--- src/rtl/demux1to16_capture.sv ---
// Serial-to-parallel capture: steers one accepted bit per beat into channel sel,
// then presents the reassembled word with a one-cycle strobe. Optional parity beat via DEMUX_PARITY_EN.
module demux1to16_capture #(
  parameter int N_CH  = 16,
  parameter int SEL_W = 4
) (
  input  logic             clk,
  input  logic             rst_n,
  input  logic             start,
  input  logic             abort,
  input  logic             in_valid,
  input  logic             in_bit,
  output logic             in_ready,
  output logic [SEL_W-1:0] sel,
  output logic [N_CH-1:0]  dout,
  output logic             dout_valid,
  output logic             busy
`ifdef DEMUX_PARITY_EN
  ,
  output logic             parity_err
`endif
);

  typedef enum logic [1:0] {IDLE, CAPTURE, DONE} state_e;

  localparam logic [SEL_W-1:0] LAST_SEL = SEL_W'(N_CH - 1);

  state_e            state_q, state_d;
  logic [SEL_W-1:0]  sel_q, sel_d;
  logic [N_CH-1:0]   shadow_q, shadow_d;
  logic [N_CH-1:0]   dout_q, dout_d;
  logic              dout_valid_q, dout_valid_d;
  logic              beat;
`ifdef DEMUX_PARITY_EN
  logic              par_phase_q, par_phase_d;
  logic              par_bit_q, par_bit_d;
  logic              parity_err_q, parity_err_d;
`endif

  assign beat = in_valid && (state_q == CAPTURE);

  always_ff @(posedge clk or negedge rst_n) begin
    if (!rst_n) begin
      state_q      <= IDLE;
      sel_q        <= '0;
      shadow_q     <= '0;
      dout_q       <= '0;
      dout_valid_q <= 1'b0;
`ifdef DEMUX_PARITY_EN
      par_phase_q  <= 1'b0;
      par_bit_q    <= 1'b0;
      parity_err_q <= 1'b0;
`endif
    end else begin
      state_q      <= state_d;
      sel_q        <= sel_d;
      shadow_q     <= shadow_d;
      dout_q       <= dout_d;
      dout_valid_q <= dout_valid_d;
`ifdef DEMUX_PARITY_EN
      par_phase_q  <= par_phase_d;
      par_bit_q    <= par_bit_d;
      parity_err_q <= parity_err_d;
`endif
    end
  end

  always_comb begin
    state_d      = state_q;
    sel_d        = sel_q;
    shadow_d     = shadow_q;
    dout_d       = dout_q;
    dout_valid_d = 1'b0;
`ifdef DEMUX_PARITY_EN
    par_phase_d  = par_phase_q;
    par_bit_d    = par_bit_q;
    parity_err_d = parity_err_q;
`endif
    case (state_q)
      IDLE: begin
        if (start) begin
          state_d  = CAPTURE;
          sel_d    = '0;
          shadow_d = '0;
`ifdef DEMUX_PARITY_EN
          par_phase_d = 1'b0;
`endif
        end
      end
      CAPTURE: begin
        // abort outranks a beat landing in the same cycle
        if (abort) begin
          state_d  = IDLE;
          sel_d    = '0;
          shadow_d = '0;
`ifdef DEMUX_PARITY_EN
          par_phase_d = 1'b0;
`endif
        end else if (beat) begin
`ifdef DEMUX_PARITY_EN
          if (par_phase_q) begin
            par_bit_d   = in_bit;
            par_phase_d = 1'b0;
            sel_d       = '0;
            state_d     = DONE;
          end else begin
            shadow_d[sel_q] = in_bit;
            // sel parks on the last channel while the parity beat is taken
            if (sel_q == LAST_SEL) par_phase_d = 1'b1;
            else                   sel_d       = sel_q + 1'b1;
          end
`else
          shadow_d[sel_q] = in_bit;
          sel_d           = sel_q + 1'b1;
          if (sel_q == LAST_SEL) state_d = DONE;
`endif
        end
      end
      DONE: begin
        dout_d       = shadow_q;
        dout_valid_d = 1'b1;
`ifdef DEMUX_PARITY_EN
        parity_err_d = (^shadow_q) ^ par_bit_q;
`endif
        state_d      = IDLE;
      end
      default: state_d = IDLE;
    endcase
  end

  assign in_ready   = (state_q == CAPTURE);
  assign busy       = (state_q == CAPTURE);
  assign sel        = sel_q;
  assign dout       = dout_q;
  assign dout_valid = dout_valid_q;
`ifdef DEMUX_PARITY_EN
  assign parity_err = parity_err_q;
`endif

endmodule

--- config.mk ---
export PLATFORM = asap7
export DESIGN_NAME = demux1to16_capture
export DESIGN_NICKNAME = d
export VERILOG_FILES = /design/src/rtl/demux1to16_capture.sv
export SDC_FILE = /design/constraint.sdc
export NUM_CORES = 1
export LEC_CHECK = 0
export BUFFER_PORTS_ARGS = -buffer_cell BUFx3_ASAP7_75t_R
export CAP_MARGIN = 0
export CORE_MARGIN = 1
export CORE_UTILIZATION = 58
export CORNER = TC
export CTS_CLUSTER_DIAMETER = 10
export DETAILED_ROUTE_END_ITERATION = 10
export PLACE_DENSITY = 0.81
export SYNTH_ARGS = -nofsm -noshare
export SYNTH_HDL_FRONTEND = slang
export SYNTH_SLANG_ARGS = --single-unit
--- constraint.sdc ---
# times in ps, capacitances in fF
create_clock -name clk -period 250 [get_ports clk]
set_input_delay 25 -clock clk [delete_from_list [all_inputs] [get_ports clk]]
set_output_delay 25 -clock clk [all_outputs]
set_load 0.5 [all_outputs]
-- After elaboration in Yosys (flattened, before gate mapping)
Index checks and enable logic that the tools add are counted.
- flip-flop bits (word level): 39
- input port bits: 6
- word-level logic and storage cells: 37
- add/subtract/negate cells: 1
- order comparisons: 2
- equality and inequality tests: 6
- mux-type cells: 17
- reduce and logical (&&, ||, !) cells: 6
- operators with widths (kind ; number):
    $mux 16 ; 3
    $pmux 16 s2 ; 1
    $bwmux 16 ; 1
    $mux 4 ; 3
    $mux 2 ; 4
    $pmux 4 s2 ; 1
    $ne 3x2->1 const B ; 2
    $reduce_and 3->1 ; 2
    $lt 4x5->1 const B ; 1
    $add 4x1->4 const B ; 1
    $demux 1 s4 ; 1
    $eq 4x4->1 const B ; 1
    $ge 4x1->1 const B ; 1
    $pmux 2 s2 ; 1
    $eq 2x1->1 const B ; 1
    $eq 2x2->1 const B ; 1
    $logic_and 1x1->1 ; 2
    $logic_not 2->1 ; 1
    $mux 1 ; 2
    $ne 2x2->1 const B ; 1
    $reduce_bool 2->1 ; 1

-- Logic depth before layout (Yosys ltp)
- depth in word-level cells: 8
- mapped depth: 7

-- Least setup slack after synthesis
OpenSTA, ideal clock, no wires.
- path kind: register to register
- from: reg state_q[0]
- to: reg state_q[1]
- arrival: 211.3 ps
- path slack: 18.1 ps
- stages on the path, launching flop included: 8
- buffers on the path: 3
- clock period less this slack: 231.9 ps
- path through: DFFASRHQNx1 > BUFx12f > INVx5 > AND3x1 > BUFx6f > BUFx12f > AND2x4 > AND3x2
- longest elaborated chain between the ends: 4
- elaborated cells on any way between the ends: 8
- classes of those cells: eq/ne: 4; mux: 1; reduce/logical: 3
- RTL lines (what ; line ; source):
    start, declared ; 28 ; state_e state_q, state_d;
    start signal, assigned ; 55 ; state_q <= state_d;
    $eq 2x1->1 ; 40, 79 ;
    $logic_and 1x1->1 ; 40 ; assign beat = in_valid && (state_q == CAPTURE);
    $ne 3x2->1 (no line) ; -- ;
    $reduce_and 3->1 (no line) ; -- ;
Several ways; a longest one is shown, not always the timed one.
A chain may end at the register's enable or synchronous reset.

-- Final worst setup path
- from: reg sel_q[1], in the netlist sel[1]
- to: out sel[1]
- RTL lines (what ; line ; source):
    start, declared ; 29 ; logic [SEL_W-1:0] sel_q, sel_d;
    start signal, assigned ; 56 ; sel_q <= sel_d;
    end, declared ; 14 ; output logic [SEL_W-1:0] sel,
No word-level cell between the ends.

==> flow_summary.json <==
{
  "cp_cell_sequence": "INVx1 -> BUFx3",
  "root_buffer": "BUFx2",
  "synthAdderAreaFrac": 0,
  "finalSetupTns_ps": 0,
  "reg2reg_slack_ps": 6,
  "m2_length_um": 192,
  "grt_use_m3": 0.171,
  "die_area_um2": 85.7,
  "cts_max_level": 2,
  "die_w_um": 9.26,
  "synth_compound_area_frac": 0.204,
  "initial_core_util": 0.606,
  "fillers": 287,
  "cts.sinks": 39,
  "synth.area.top_cells": "DFFASRHQNx1 48%, OA21x2 6.3%, AO21x1 6.3%",
  "drv_slew": 0,
  "synth_xor_area_frac": 0,
  "place_congestion": 0.517,
  "timing.final.crit_share": 0.976,
  "reg2reg_depth": 5,
  "outcome": "completed",
  "portBuffers": 28,
  "yosysUniqueCellTypes": 31,
  "combPwrFrac": 0.271,
  "netlist.area_leader.share": 0.484,
  "crit_type": "reg2out",
  "p_sw_frac": 0.393,
  "cp-end-kind": "primary output",
  "clk_latency_ps": 54,
  "crit_path_max_fanout": 8,
  "cp.arrival_ps": 219,
  "cts_tree": "built",
  "yosysSeqAreaShare": 0.484,
  "hp-class": "in2async",
  "wl_m4_um": 80,
  "drive_gt1_frac": 0.333,
  "ys.warnings.count": 1,
  "ys_seq_elements": 39,
  "cts_buffer_depth": 2,
  "synthCells": 215,
  "grt_max_degree": 35,
  "layout_min_cycle_time_ps": 244,
  "grt_pass1_vias": 1982,
  "p_clk_frac": 0.335,
  "grtUsageTotal": 0.0823,
  "max_stage_delay_ps": 90,
  "cp_num_buf_inv": 2,
  "switchingPower_mw": 0.105,
  "ant_nets": 0,
  "nets": 302,
  "grt_first_pass_wirelength_um": 917,
  "crit_family": "flip-flops",
  "syn_avg_cell_area_um2": 0.142,
  "use_m4": 0.0288,
  "cp.required_ps": 225,
  "r2r_start": "state_q[0]",
  "grt.busiest_layer": "M2",
  "cts_inserted_buffers": 5,
  "avgRoutedWirePerCell_um": 1.68,
  "hpwl_um": 399,
  "core-area_um2": 50.4,
  "synth_comb_area_leader": "compound AO/OA/AOI/OAI gates",
  "peakVddDrop_mv": 2.16,
  "tightest_slew_ps": 154,
  "worst_slew_margin_rel": 0.517,
  "clk_pin_slew_ps": 36,
  "slowest_stage": "DFFASRHQNx1",
  "dr.pass1.iters": 2,
  "drt_wl_total_um": 587,
  "syn_area_um2": 30.5,
  "drc": 0,
  "rsz0062_at_grt": "false",
  "power.total_mw": 0.267,
  "area_growth_pct": 22.1,
  "final_cell_mix": "40 x BUFx3, 39 x DFFASRHQNx1, 39 x TIEHIx1",
  "grtUsagem2": 0.180,
  "layout_commonest_cell": "BUFx3",
  "maxCapViolations": 0,
  "power_density_nw_per_um2": 7150,
  "finalSetupViolCount": 0,
  "overflow": 0,
  "p_leak_nw": 29.8,
  "routed-wl-m3_um": 299,
  "timing_hold_violations_final": 0,
  "internal_power_mw": 0.162,
  "synth-simple-area-share": 0.193,
  "drtIter0Drc": 57,
  "die_h_um": 9.26,
  "finClkSkew_ps": 4.54,
  "vias": 2284,
  "fmax_ghz": 4.10,
  "rows": 26,
  "avgViaCountPerCell": 6.54,
  "pwr-share-seq": 0.394,
  "io_pins": 29,
  "reg2reg_to": "shadow_q[15]",
  "startpoint_type": "flip-flop",
  "antenna_cells": 0,
  "yosysTopAreaCell": "DFFASRHQNx1"
}
[repair_timing]
action / in CTS / in global routing
setup buffers: 1 / 3
endpoints found under the setup margin: 2 / 7
endpoints found under the hold margin: 42 / 1
gates resized for setup: 1 / 1
hold buffers: 7 / 1
cloned: 0 / 1
pin swaps: 0 / 2
[per-stage QoR]
step,hold WS [ps],worst slack [ps],cells,instance area [µm²],util
after floorplan,3.84,18.1,253,32.2,-
after global placement,45.4,14.2,328,35.4,0.703
after detailed placement,45.7,6.78,328,35.4,0.703
after CTS,0.488,0.0643,344,36.7,0.728
after global routing,0.692,1.03,349,37.3,0.740
final,2.30,5.99,349,37.3,0.740
[worst max-delay path by stage]
stage | start | to | slack [ps] | depth (start not counted)
3_3_place_gp | state_q[0] | sel[1] | 14 | 5
4_1_cts | state_q[0] | shadow_q[15] | 0.06 | 5
2_1_floorplan | state_q[0] | state_q[1] | 18 | 7
3_5_place_dp | state_q[0] | shadow_q[15] | 7 | 5
5_1_grt | state_q[0] | in_ready | 1 | 4
6_report | sel[1] | sel[1] | 6 | 2
[sequential cells by signal (all words and copies together), names as in the netlist]
register,cells
dout,16
dout_valid,1
sel,4
shadow_q,16
state_q,2
[cells by family after synthesis]
logic type | Yosys count
simple gates | 60
other cells | 1
compound gates | 59
flops | 39
buf+inv | 56
[worst reg2reg max path, stage by stage (launching register included)]
cell         delay [ps]
DFFASRHQNx1          81
BUFx3                38
NOR3x2               20
AO211x2              39
AO21x1               23
AO32x1               25
[per-layer routing]
metal / share of wire / up-vias
M1: - / 844
M2: 0.33 / 1234
M3: 0.51 / 191
M4: 0.14 / 15
M5: 0.024 / 0
M6: 0 / 0
M7: 0 / -
[power by group through the flow]
stage          logic [mW]  registers [mW]  clock network [mW]
2_1_floorplan      0.0574           0.108                   0
3_3_place_gp       0.0627           0.109                   0
5_1_grt            0.0758           0.105              0.0941
4_1_cts            0.0658           0.105              0.0904
3_5_place_dp       0.0634           0.109                   0
6_report           0.0724           0.105              0.0894
[synth_stat cells]
cell,instances
AO32x1,8
NAND2x1,9
NOR3x2,1
AO211x2,1
INVx5,1
OR3x1,19
AO21x1,22
AND3x1,5
OAI22x1,2
AND3x2,1
NOR2x1,3
BUFx2,8
INVx1,36
AND2x2,8
OA21x2,19
AND4x1,6
OR4x1,5
AND2x4,1
OAI21x1,3
BUFx6f,2
BUFx12f,2
AND5x2,1
OR2x2,1
INVx2,3
DFFASRHQNx1,39
AO22x2,1
BUFx3,4
TIEHIx1,1
AO22x1,1
AOI211x1,1
AO21x2,1
[area by class of cell]
| type | count | area, µm² | share of cell area |
|---|---|---|---|
| Clock buffer | 6 | 0.437 | 0.0117 |
| Clock inverter | 2 | 0.146 | 0.00391 |
| Inverter | 40 | 1.85 | 0.0496 |
| Multi-Input combinational cell | 120 | 12.3 | 0.331 |
| Sequential cell | 39 | 14.8 | 0.396 |
| Tap cell | 52 | 1.52 | 0.0406 |
| Tie cell | 39 | 1.71 | 0.0457 |
| Timing Repair Buffer | 51 | 4.52 | 0.121 |
(Power assumes the default switching activity.)
